## src/rtl/dma_read_agu.sv

```systemverilog
// Read-side DMA address generator: two-level strided read loop feeding local memory.
// Optional DMA_AGU_STALL_CNT_EN adds a saturating stall_cnt output.
module dma_read_agu #(
  parameter int ADDR_W     = 32,
  parameter int DATA_W     = 256,
  parameter int CNT_W      = 16,
  parameter int MEM_ADDR_W = 10
) (
  input  logic                  clk,
  input  logic                  rst,
  input  logic                  clear,
  input  logic                  run,
  input  logic                  valid,
  input  logic [2:0]            addr,
  input  logic [ADDR_W-1:0]     wdata,
  input  logic                  wstrb,
  output logic                  databus_valid,
  output logic [ADDR_W-1:0]     databus_addr,
  input  logic [DATA_W-1:0]     databus_rdata,
  input  logic                  databus_ready,
  output logic                  mem_en,
  output logic [MEM_ADDR_W-1:0] mem_addr,
  output logic [DATA_W-1:0]     mem_wdata,
  output logic                  done
`ifdef DMA_AGU_STALL_CNT_EN
  ,
  output logic [31:0]           stall_cnt
`endif
);

  localparam logic [ADDR_W-1:0] BYTES = ADDR_W'(DATA_W / 8);

  typedef enum logic {IDLE, REQ} state_t;

  state_t state_q, state_d;

  logic [ADDR_W-1:0]     ext_q;
  logic [MEM_ADDR_W-1:0] int_q;
  logic [CNT_W-1:0]      iter_q, per_q, shift_q, incr_q;

  logic [CNT_W-1:0]      sh_iter_q, sh_iter_d;
  logic [CNT_W-1:0]      sh_per_q, sh_per_d;
  logic [ADDR_W-1:0]     sh_shift_q, sh_shift_d;
  logic [ADDR_W-1:0]     sh_incr_q, sh_incr_d;

  logic [ADDR_W-1:0]     addr_q, addr_d;
  logic [ADDR_W-1:0]     base_q, base_d;
  logic [CNT_W-1:0]      p_q, p_d;
  logic [CNT_W-1:0]      i_q, i_d;
  logic [MEM_ADDR_W-1:0] wptr_q, wptr_d;
  logic                  mem_en_q, mem_en_d;
  logic [MEM_ADDR_W-1:0] mem_addr_q, mem_addr_d;
  logic [DATA_W-1:0]     mem_wdata_q, mem_wdata_d;

  logic last_p, last_i;

  always_ff @(posedge clk or negedge rst) begin
    if (!rst) begin
      ext_q   <= '0;
      int_q   <= '0;
      iter_q  <= '0;
      per_q   <= '0;
      shift_q <= '0;
      incr_q  <= '0;
    end else if (clear) begin
      ext_q   <= '0;
      int_q   <= '0;
      iter_q  <= '0;
      per_q   <= '0;
      shift_q <= '0;
      incr_q  <= '0;
    end else if (valid && wstrb) begin
      unique case (addr)
        3'd0: ext_q   <= wdata;
        3'd1: int_q   <= wdata[MEM_ADDR_W-1:0];
        3'd2: iter_q  <= wdata[CNT_W-1:0];
        3'd3: per_q   <= wdata[CNT_W-1:0];
        3'd4: shift_q <= wdata[CNT_W-1:0];
        3'd5: incr_q  <= wdata[CNT_W-1:0];
        default: ;
      endcase
    end
  end

  assign last_p = (p_q == sh_per_q - CNT_W'(1));
  assign last_i = (i_q == sh_iter_q - CNT_W'(1));

  always_comb begin
    state_d     = state_q;
    sh_iter_d   = sh_iter_q;
    sh_per_d    = sh_per_q;
    sh_shift_d  = sh_shift_q;
    sh_incr_d   = sh_incr_q;
    addr_d      = addr_q;
    base_d      = base_q;
    p_d         = p_q;
    i_d         = i_q;
    wptr_d      = wptr_q;
    mem_en_d    = 1'b0;
    mem_addr_d  = mem_addr_q;
    mem_wdata_d = mem_wdata_q;
    unique case (state_q)
      IDLE: begin
        if (run) begin
          sh_iter_d  = iter_q;
          sh_per_d   = per_q;
          sh_shift_d = ADDR_W'(shift_q) * BYTES;
          sh_incr_d  = ADDR_W'(incr_q) * BYTES;
          addr_d     = ext_q;
          base_d     = ext_q;
          p_d        = '0;
          i_d        = '0;
          wptr_d     = int_q;
          if (iter_q != '0 && per_q != '0)
            state_d = REQ;
        end
      end
      REQ: begin
        if (databus_ready) begin
          mem_en_d    = 1'b1;
          mem_wdata_d = databus_rdata;
          mem_addr_d  = wptr_q;
          wptr_d      = wptr_q + MEM_ADDR_W'(1);
          if (last_p) begin
            if (last_i) begin
              state_d = IDLE;
            end else begin
              p_d    = '0;
              i_d    = i_q + CNT_W'(1);
              base_d = base_q + sh_shift_q;
              addr_d = base_q + sh_shift_q;
            end
          end else begin
            p_d    = p_q + CNT_W'(1);
            addr_d = addr_q + sh_incr_q;
          end
        end
      end
      default: state_d = IDLE;
    endcase
  end

  always_ff @(posedge clk or negedge rst) begin
    if (!rst) begin
      state_q     <= IDLE;
      sh_iter_q   <= '0;
      sh_per_q    <= '0;
      sh_shift_q  <= '0;
      sh_incr_q   <= '0;
      addr_q      <= '0;
      base_q      <= '0;
      p_q         <= '0;
      i_q         <= '0;
      wptr_q      <= '0;
      mem_en_q    <= 1'b0;
      mem_addr_q  <= '0;
      mem_wdata_q <= '0;
    end else begin
      state_q     <= state_d;
      sh_iter_q   <= sh_iter_d;
      sh_per_q    <= sh_per_d;
      sh_shift_q  <= sh_shift_d;
      sh_incr_q   <= sh_incr_d;
      addr_q      <= addr_d;
      base_q      <= base_d;
      p_q         <= p_d;
      i_q         <= i_d;
      wptr_q      <= wptr_d;
      mem_en_q    <= mem_en_d;
      mem_addr_q  <= mem_addr_d;
      mem_wdata_q <= mem_wdata_d;
    end
  end

  assign databus_valid = (state_q == REQ);
  assign databus_addr  = addr_q;
  assign done          = (state_q == IDLE);
  assign mem_en        = mem_en_q;
  assign mem_addr      = mem_addr_q;
  assign mem_wdata     = mem_wdata_q;

`ifdef DMA_AGU_STALL_CNT_EN
  logic [31:0] stall_q;

  // Only an accepted run (from IDLE) restarts the count.
  always_ff @(posedge clk or negedge rst) begin
    if (!rst)
      stall_q <= '0;
    else if (state_q == IDLE && run)
      stall_q <= '0;
    else if (state_q == REQ && !databus_ready && stall_q != '1)
      stall_q <= stall_q + 32'd1;
  end

  assign stall_cnt = stall_q;
`endif

endmodule

```

## config.mk

```make
export PLATFORM = asap7
export DESIGN_NAME = dma_read_agu
export DESIGN_NICKNAME = d
export VERILOG_FILES = /design/src/rtl/dma_read_agu.sv
export SDC_FILE = /design/constraint.sdc
export NUM_CORES = 1
export LEC_CHECK = 0
export ABC_AREA = 1
export BUFFER_PORTS_ARGS = -buffer_cell BUFx4_ASAP7_75t_R
export CAP_MARGIN = 20
export CORE_ASPECT_RATIO = 1.25
export CORE_UTILIZATION = 55
export CORNER = WC
export CTS_CLUSTER_DIAMETER = 5
export CTS_CLUSTER_SIZE = 20
export DETAILED_ROUTE_END_ITERATION = 8
export PLACE_DENSITY = 0.76
export SYNTH_ARGS = -nofsm -noshare
export SYNTH_HDL_FRONTEND = slang
export SYNTH_SLANG_ARGS = --single-unit
```

## constraint.sdc

```tcl
# times in ps, capacitances in fF
create_clock -name clk -period 940 [get_ports clk]
set_input_delay 47 -clock clk [delete_from_list [all_inputs] [get_ports clk]]
set_output_delay 47 -clock clk [all_outputs]
set_load 5 [all_outputs]
```

==> impl_table.tex, run 1 <==
\begin{tabular}{lr}
\hline
Metric & Value \\
\hline
\multicolumn{2}{l}{\textbf{Yosys}} \\
Fraction of registers with async set or reset after synthesis & 100\% \\
Mean area per synthesized cell & 0.135 um\^{}2 \\
Synth Register Bits & 544 \\
Fraction of post-synthesis cell area in the top cell type by area & 46.5\% \\
Share of synthesized area occupied by flip-flops and latches & 46.5\% \\
Post-synthesis instance total & 3274 \\
Synth unique cells & 37 \\
Yosys warns & 1 \\
Dominant register cell in the synthesized netlist & DFFASRHQNx1\_ASAP7\_75t\_R \\
Total standard cell area after synthesis & 443 um\^{}2 \\
Top cell type by total area after synthesis & DFFASRHQNx1\_ASAP7\_75t\_R \\
Cells taking the most area after synthesis & DFFASRHQNx1\_ASAP7\_75t\_R 47\%, AO21x1\_ASAP7\_75t\_R 8.0\%, AND3x1\_ASAP7\_75t\_R 6.7\% \\
\multicolumn{2}{l}{\textbf{Drt}} \\
M2 WL & 3750 um \\
Detailed Routing Iterations Pass 1 & 4 \\
Iteration-0 DRC Markers & 998 \\
Routed Wire Length & 13200 um \\
Highest layer used for signal routing & M6 \\
Number of nets still failing antenna checks after routing & 0 \\
M3 WL & 6840 um \\
Vias post-DR & 37514 \\
DRC violations left & 0 \\
Post-DR wirelength/cell & 2.47 um \\
Detail Route M4 WL & 1960 um \\
Number of vias per cell & 7.03 \\
\multicolumn{2}{l}{\textbf{GRT}} \\
Pin count of the biggest net entering global routing & 110 \\
Overflow after GRT & 0 \\
GR Util All Layers & 16.7\% \\
Via count of the first global-routing pass & 33502 \\
Global-route wire length before repair & 19500 um \\
\multicolumn{2}{l}{\textbf{Floorplan}} \\
Horizontal die dimension & 27.4 um \\
Floorplan row count & 117 \\
Starting utilization of the core area & 55.4\% \\
I/O pin count & 599 \\
Floorplan die height & 33.7 um \\
Die ar. & 924 um\^{}2 \\
Total core area & 800 um\^{}2 \\
\multicolumn{2}{l}{\textbf{Layout}} \\
Nets@finish & 5284 \\
Antenna cell count & 0 \\
Area taken by flip-flops and latches & 206 um\^{}2 \\
Filler instances & 3659 \\
Fraction of layout instances using a drive strength above 1 & 32.7\% \\
Area occupied by multi-input gates & 199 um\^{}2 \\
Synthesis-to-layout area growth & 36.8\% \\
\multicolumn{2}{l}{\textbf{Critical path}} \\
Critical Path Start Type & flop \\
Highest fanout seen on the critical path & 53 \\
CP Data Required Time & 1061 ps \\
Arrival time at the worst endpoint & 968 ps \\
Category of the worst setup path capture point & flop \\
Kind of critical path & reg2reg \\
\multicolumn{2}{l}{\textbf{Place}} \\
Place WS & 146 ps \\
RD Place Congestion & 0.612 \\
Input/output buffers & 598 \\
Post-DP HPWL & 8820 um \\
\multicolumn{2}{l}{\textbf{Pwr}} \\
Areal power density over the cells & 2610 nW/um\^{}2 \\
P\_sw & 519 uW \\
Leakage Power & 6690 nW \\
Clock power frac & 46.3\% \\
Combinational cell fraction of total power & 24.8\% \\
Sequential share of power & 28.9\% \\
Internal & 1.06 mW \\
Switching part of the total & 32.8\% \\
Peak ir drop on the vdd network & 1.73 mV \\
\multicolumn{2}{l}{\textbf{STA}} \\
Max\_slew headroom & 17.3\% \\
Count of final setup violators & 0 \\
Final-layout setup total negative slack & 0 ps \\
Final worst clock skew & 17.4 ps \\
Period utilization & 90.1\% \\
Top achievable clock speed & 1180 MHz \\
Transition time at the pin with the least slew margin & 265 ps \\
RSZ-0062 raised after global routing & no \\
Final setup slack of the worst path & 92.9 ps \\
Final Max Slew Viols & 0 \\
Post-layout minimum cycle time & 847 ps \\
Hold Vio Cnt, Final & 0 \\
\multicolumn{2}{l}{\textbf{Clocking}} \\
Clk Latency, worst-skew pair & 145 ps \\
CTS root buffer & BUFx8\_ASAP7\_75t\_R \\
Clock input transition at the sequential cells of the worst setup and hold paths & 19 ps \\
Post-CTS repair timing setup buffer count & 0 \\
CTS H-Tree Depth & 3 \\
Worst-case clock buffer depth & 3 \\
CTS tree & done \\
Number of clock sinks & 544 \\
Inserted Clock Buffers & 72 \\
\multicolumn{2}{l}{\textbf{Hold path}} \\
Kind of path behind the tightest hold check & in2reg \\
\multicolumn{2}{l}{\textbf{Status}} \\
Run status & finished clean \\
\multicolumn{2}{l}{\textbf{Run}} \\
Maximum capacitance violations & 0 \\
\hline
\end{tabular}
==> cell type report <==
type	count	area share [%]
flip-flops and latches	544	34.0
inverters	580	4.20
well taps	293	1.41
clock inverters	48	1.52
clock buffers	85	3.91
multi-input cells	1973	32.7
repair buffers	1269	18.3
tie cells	544	3.92
==> metal layers <==
| metal | vias up | global-route usage [%] |
|---|---|---|
| M3 | 3389 | 36.1 |
| M7 | - | 0 |
| M2 | 20244 | 34.3 |
| M6 | 0 | 0.139 |
| M5 | 20 | 5.16 |
| M4 | 502 | 6.04 |
| M1 | 13359 | - |
==> cells in the mapped netlist, types with 34 or more instances <==
| cell type | n |
|---|---|
| INVx1_ASAP7_75t_R | 579 |
| DFFASRHQNx1_ASAP7_75t_R | 544 |
| AO21x1_ASAP7_75t_R | 408 |
| AND3x1_ASAP7_75t_R | 341 |
| NAND2x1_ASAP7_75t_R | 247 |
| NOR2x1_ASAP7_75t_R | 238 |
| OAI21x1_ASAP7_75t_R | 228 |
| BUFx2_ASAP7_75t_R | 164 |
| AOI21x1_ASAP7_75t_R | 128 |
| XOR2x2_ASAP7_75t_R | 77 |
| AND2x2_ASAP7_75t_R | 62 |
| OA21x2_ASAP7_75t_R | 52 |
| OR3x1_ASAP7_75t_R | 44 |
| NAND3x1_ASAP7_75t_R | 34 |
| XNOR2x2_ASAP7_75t_R | 34 |
==> timing repair <==
item                       CTS  global route
setup endpoints to repair    0             0
hold buffers               630             2
hold endpoints to repair   466             2
==> cells by family after synthesis <==
| logic type | Yosys count | synth area share, % |
|---|---|---|
| AOI/OAI and AO/OA | 852 | 19.7 |
| adders and majority gates | 8 | 0.270 |
| and+or+nand+nor | 1002 | 20.8 |
| other | 1 | 0.00986 |
| buffers and inverters | 756 | 8.70 |
| xor gates and xnor gates | 111 | 4.01 |
| DFF | 544 | 46.5 |
==> power groups by stage <==
stage                     Combinational [mW]  Clock (mW)  Sequential [mW]
after floorplan                        0.236           0            0.461
after global placement                 0.346           0            0.464
after detailed placement               0.348           0            0.464
after CTS                              0.386       0.734            0.457
after global routing                   0.406       0.758            0.460
final                                  0.392       0.733            0.458
==> per-stage QoR <==
stage / utilization (%) / total power [mW] / instances / hold WS [ps] / instance area [um^2]
finish: 75.8 / 1.58 / 5336 / 12.3 / 607
global route: 75.8 / 1.62 / 5336 / 0.981 / 607
CTS: 75.8 / 1.58 / 5334 / 0.259 / 606
detailed placement: 65.9 / 0.812 / 4571 / 70.0 / 528
global placement: 65.9 / 0.810 / 4571 / 71.5 / 528
floorplan: - / 0.697 / 3817 / 18.8 / 467
==> flip-flops by register name, summed over array words and instances, names as in the netlist, 16 cells and up <==
signal        count
p_q              16
iter_q           16
incr_q           16
per_q            16
base_q           32
shift_q          16
sh_per_q         16
ext_q            32
mem_wdata       256
sh_incr_q        16
sh_shift_q       16
databus_addr     32
i_q              16
sh_iter_q        16
==> cells in the final DEF (no fill, tap or decap), drive strengths merged, types with 35 or more instances in the layout <==
| master | instances |
|---|---|
| DFFASRHQN | 544 |
| BUF | 1354 |
| AOI21 | 128 |
| NOR2 | 239 |
| INV | 609 |
| NAND2 | 250 |
| AO21 | 408 |
| XOR2 | 77 |
| OR3 | 44 |
| OA21 | 52 |
| AND2 | 62 |
| TIEHI | 544 |
| OAI21 | 228 |
| AND3 | 341 |
| NAND3 | 35 |
==> critical path, cell delays in order (launching register included) <==
cell and delay (ps):
DFFASRHQNx1_ASAP7_75t_R 142, NAND2x2_ASAP7_75t_R 66, NOR2x2_ASAP7_75t_R 49, NAND2x2_ASAP7_75t_R 41, INVx2_ASAP7_75t_R 22, NAND2x1_ASAP7_75t_R 26
NAND2x1_ASAP7_75t_R 28, XOR2x2_ASAP7_75t_R 64, NOR2x1_ASAP7_75t_R 20, NAND2x1_ASAP7_75t_R 30, NOR3x2_ASAP7_75t_R 34, NAND2x1_ASAP7_75t_R 52
OAI21x1_ASAP7_75t_R 37, BUFx6f_ASAP7_75t_R 60, NAND2x1_ASAP7_75t_R 58, OAI21x1_ASAP7_75t_R 26
==> worst paths after layout <==
path                             start          endpoint  slack (ps)  cells after the start
max                        sh_per_q[1]  databus_addr[23]          93                     15
min                           wdata[6]        shift_q[6]          12                      3
max reg2reg                sh_per_q[1]  databus_addr[23]          93                     15
min reg2reg                 incr_q[12]        incr_q[12]          81                      1
max in group asynchronous          rst     mem_wdata[15]         703                      6
min in group asynchronous          rst       mem_addr[0]          12                      5
Power figures use the tool's default switching activity.
==> run 2, diff against run 1 <==
--- a/config.mk
+++ b/config.mk
@@ -9,12 +9,13 @@
 export BUFFER_PORTS_ARGS = -buffer_cell BUFx4_ASAP7_75t_R
 export CAP_MARGIN = 20
 export CORE_ASPECT_RATIO = 1.25
-export CORE_UTILIZATION = 55
+export CORE_UTILIZATION = 50
 export CORNER = WC
 export CTS_CLUSTER_DIAMETER = 5
 export CTS_CLUSTER_SIZE = 20
 export DETAILED_ROUTE_END_ITERATION = 8
-export PLACE_DENSITY = 0.76
+export PLACE_DENSITY = 0.7
+export RECOVER_POWER = 25
 export SYNTH_ARGS = -nofsm -noshare
 export SYNTH_HDL_FRONTEND = slang
 export SYNTH_SLANG_ARGS = --single-unit
==> run 2 against run 1 <==
The run now ends with slew limit unresolved. Fmax up 4.9%. Worst hold slack improved by 2.0 ps. Global-route usage shrank 2.1 points. Design area is 0.42% lower. First-iteration DRC count is 33% lower. Non-clock buffer count is 31 lower. Sequential share of layout area rose by 0.14 points.
==> impl_table.tex, run 2 (synthesis results as in run 1) <==
\begin{tabular}{lr}
\hline
Metric & Value \\
\hline
\multicolumn{2}{l}{\textbf{Clocking}} \\
CTS root buffer & BUFx8\_ASAP7\_75t\_R \\
CTS H-Tree Depth & 3 (unchanged) \\
Clk Latency, worst-skew pair & 143 ps (-3 ps) \\
CTS tree & done \\
Hold Buf Count CTS & 598 (-5.1\%) \\
Clock input transition at the sequential cells of the worst setup and hold paths & 18 ps (about the same) \\
Worst-case clock buffer depth & 3 (unchanged) \\
Number of clock sinks & 544 (unchanged) \\
Inserted Clock Buffers & 71 (-1.4\%) \\
Post-CTS repair timing setup buffer count & 0 (unchanged) \\
\multicolumn{2}{l}{\textbf{GRT}} \\
Global-route wire length before repair & 18700 um (-4.2\%) \\
GR Util All Layers & 14.6\% (-2.1 points) \\
Pin count of the biggest net entering global routing & 92 (-16\%) \\
Via count of the first global-routing pass & 32645 (-2.6\%) \\
Overflow after GRT & 0 (unchanged) \\
\multicolumn{2}{l}{\textbf{Critical path}} \\
Worst R2R Setup Slack & 132 ps (+39 ps) \\
Kind of critical path & reg2reg \\
Capturing point of the worst reg2reg path & databus\_addr[28] \\
Source of the worst register-to-register timing path & sh\_per\_q[1] \\
Launching element of the worst setup path & sh\_per\_q[1] \\
Category of the worst setup path capture point & flop \\
Destination of the critical timing path & databus\_addr[28] \\
CP Data Required Time & 1060 ps (-2 ps) \\
Depth of the worst register-to-register path & 15 (unchanged) \\
Highest fanout seen on the critical path & 40 (-25\%) \\
Critical Path Start Type & flop \\
Arrival time at the worst endpoint & 927 ps (-41 ps) \\
\multicolumn{2}{l}{\textbf{Pwr}} \\
P\_sw & 500 uW (-3.6\%) \\
Peak ir drop on the vdd network & 2.11 mV (+23\%) \\
Leakage Power & 6660 nW (-0.44\%) \\
Final Power & 1.59 mW (+0.39\%) \\
Internal & 1.08 mW (+2.3\%) \\
Clock power frac & 46.9\% (+0.6 points) \\
Sequential share of power & 28.8\% (about the same) \\
Switching part of the total & 31.5\% (-1.3 points) \\
Combinational cell fraction of total power & 24.3\% (-0.5 points) \\
Areal power density over the cells & 2630 nW/um\^{}2 (+0.81\%) \\
\multicolumn{2}{l}{\textbf{Drt}} \\
Routed Wire Length & 12500 um (-5.6\%) \\
Number of vias per cell & 6.85 (-2.6\%) \\
Iteration-0 DRC Markers & 669 (-33\%) \\
Vias post-DR & 36416 (-2.9\%) \\
Post-DR wirelength/cell & 2.34 um (-5.3\%) \\
DRC violations left & 0 (unchanged) \\
Detailed Routing Iterations Pass 1 & 6 (+2) \\
Number of nets still failing antenna checks after routing & 0 (unchanged) \\
\multicolumn{2}{l}{\textbf{STA}} \\
Period utilization & 85.9\% (-4.2 points) \\
Max\_slew headroom & -78.8\% (-96 points) \\
Hold Vio Cnt, Final & 0 (unchanged) \\
Final worst clock skew & 14.8 ps (-2.64 ps) \\
Transition time at the pin with the least slew margin & 572 ps (+307 ps) \\
Final Max Slew Viols & 366 (+366) \\
Final-layout setup total negative slack & 0 ps (unchanged) \\
Top achievable clock speed & 1240 MHz (+4.9\%) \\
Post-layout minimum cycle time & 808 ps (-39.4 ps) \\
RSZ-0062 raised after global routing & no \\
Count of final setup violators & 0 (unchanged) \\
\multicolumn{2}{l}{\textbf{Hold path}} \\
Kind of path behind the tightest hold check & in2reg \\
\multicolumn{2}{l}{\textbf{Layout}} \\
Most common cell after layout, fill and taps aside & BUFx2\_ASAP7\_75t\_R \\
Final Instance Count excl. Fillers & 5317 (-0.36\%) \\
Synthesis-to-layout area growth & 36.2\% \\
Antenna cell count & 0 (unchanged) \\
Commonest cells after routing, fill and taps aside & 625 x BUFx2\_ASAP7\_75t\_R, 596 x BUFx4\_ASAP7\_75t\_R, 576 x INVx1\_ASAP7\_75t\_R \\
Nets@finish & 5252 (-0.61\%) \\
Fraction of layout instances using a drive strength above 1 & 32.2\% (-0.46 points) \\
Filler instances & 4336 (+19\%) \\
Number of flip-flops in the largest register & 256 (unchanged) \\
\multicolumn{2}{l}{\textbf{Place}} \\
RD Place Congestion & 0.602 (-1.7\%) \\
\# placed instances & 4588 (+0.37\%) \\
Input/output buffers & 598 (unchanged) \\
Post-DP HPWL & 8790 um (-0.33\%) \\
\multicolumn{2}{l}{\textbf{Floorplan}} \\
I/O pin count & 599 (unchanged) \\
Total core area & 882 um\^{}2 (+10\%) \\
Floorplan row count & 123 (+5.1\%) \\
Starting utilization of the core area & 50.3\% (-5.2 points) \\
Die ar. & 1010 um\^{}2 (+9.3\%) \\
Floorplan die height & 35.3 um (+4.6\%) \\
Horizontal die dimension & 28.6 um (+4.5\%) \\
\multicolumn{2}{l}{\textbf{Status}} \\
Violated checks & slew limit \\
Run status & finished, violations left \\
\multicolumn{2}{l}{\textbf{Run}} \\
Maximum capacitance violations & 0 (unchanged) \\
\hline
\end{tabular}
run 2: cell types whose count changed in the layout (fill, tap and decap cells not counted), moves of 2 or more:
cell                    before  now
BUFx10_ASAP7_75t_R           4    9
INVx4_ASAP7_75t_R           14    7
CKINVDCx11_ASAP7_75t_R       4    1
INVx8_ASAP7_75t_R            2    4
INVx6_ASAP7_75t_R            2    5
CKINVDCx10_ASAP7_75t_R       3    1
BUFx3_ASAP7_75t_R            9    6
INVx3_ASAP7_75t_R            8    5
BUFx2_ASAP7_75t_R          654  625
BUFx8_ASAP7_75t_R           13   17
BUFx6f_ASAP7_75t_R           6    4
BUFx5_ASAP7_75t_R            7    9
run 2: power groups by stage:
stage               Clock, mW  Combinational, mW  Sequential (mW)
floorplan                   0              0.236            0.461
global placement            0              0.347            0.464
detailed placement          0              0.348            0.464
CTS                     0.749              0.384            0.458
global route            0.772              0.400            0.460
finish                  0.745              0.386            0.458
run 2: critical path, stage by stage, from the launching register on:
cell and delay [ps]:
DFFASRHQNx1_ASAP7_75t_R 140, NAND2x2_ASAP7_75t_R 64, NOR2x2_ASAP7_75t_R 48, NAND2x2_ASAP7_75t_R 37, INVx2_ASAP7_75t_R 21, NAND2x1_ASAP7_75t_R 26
NAND2x1_ASAP7_75t_R 28, XOR2x2_ASAP7_75t_R 63, NOR2x1_ASAP7_75t_R 21, NAND2x1_ASAP7_75t_R 30, NOR3x2_ASAP7_75t_R 32, NAND2x1_ASAP7_75t_R 53
OAI21x1_ASAP7_75t_R 56, BUFx6f_ASAP7_75t_R 76, NAND2x1_ASAP7_75t_R 42, OAI21x1_ASAP7_75t_R 22
run 2: stage by stage:
| stage | util (%) | worst slack [ps] | hold slack, ps | area, um^2 |
|---|---|---|---|---|
| after floorplan | - | 225 | 18.8 | 467 |
| after global placement | 59.9 | 167 | 64.4 | 528 |
| after detailed placement | 59.9 | 160 | 62.0 | 528 |
| after CTS | 68.5 | 145 | 0.183 | 605 |
| after global routing | 68.5 | 103 | 6.82 | 604 |
| final | 68.5 | 132 | 14.3 | 604 |
run 2: layout make-up:
| type | count | area, um^2 | share of cell area, % |
|---|---|---|---|
| tap | 308 | 8.98 | 1.49 |
| sequential | 544 | 206 | 34.1 |
| inverter | 580 | 25.5 | 4.22 |
| timing repair buffer | 1238 | 109 | 18.0 |
| tie | 544 | 23.8 | 3.94 |
| clock buffer | 93 | 25.7 | 4.26 |
| multi-input combinational | 1973 | 199 | 32.9 |
| clock inverter | 37 | 6.85 | 1.13 |
run 2: worst min-delay path by stage:
stage / start / end / slack, ps / cells after the start
after floorplan: rst / base_q[0] / 19 / 0
after global placement: rst / mem_wdata[105] / 64 / 1
after detailed placement: rst / mem_wdata[105] / 62 / 1
after CTS: wdata[5] / int_q[5] / 0.2 / 3
after global routing: run / sh_shift_q[17] / 7 / 4
final: wdata[4] / shift_q[4] / 14 / 5
run 2: routing by layer:
layer	GRT usage, %	wire, um
M7	0	0
M6	0	0
M4	4.46	1680
M3	30.7	6240
M2	32.8	4010
M5	3.45	518
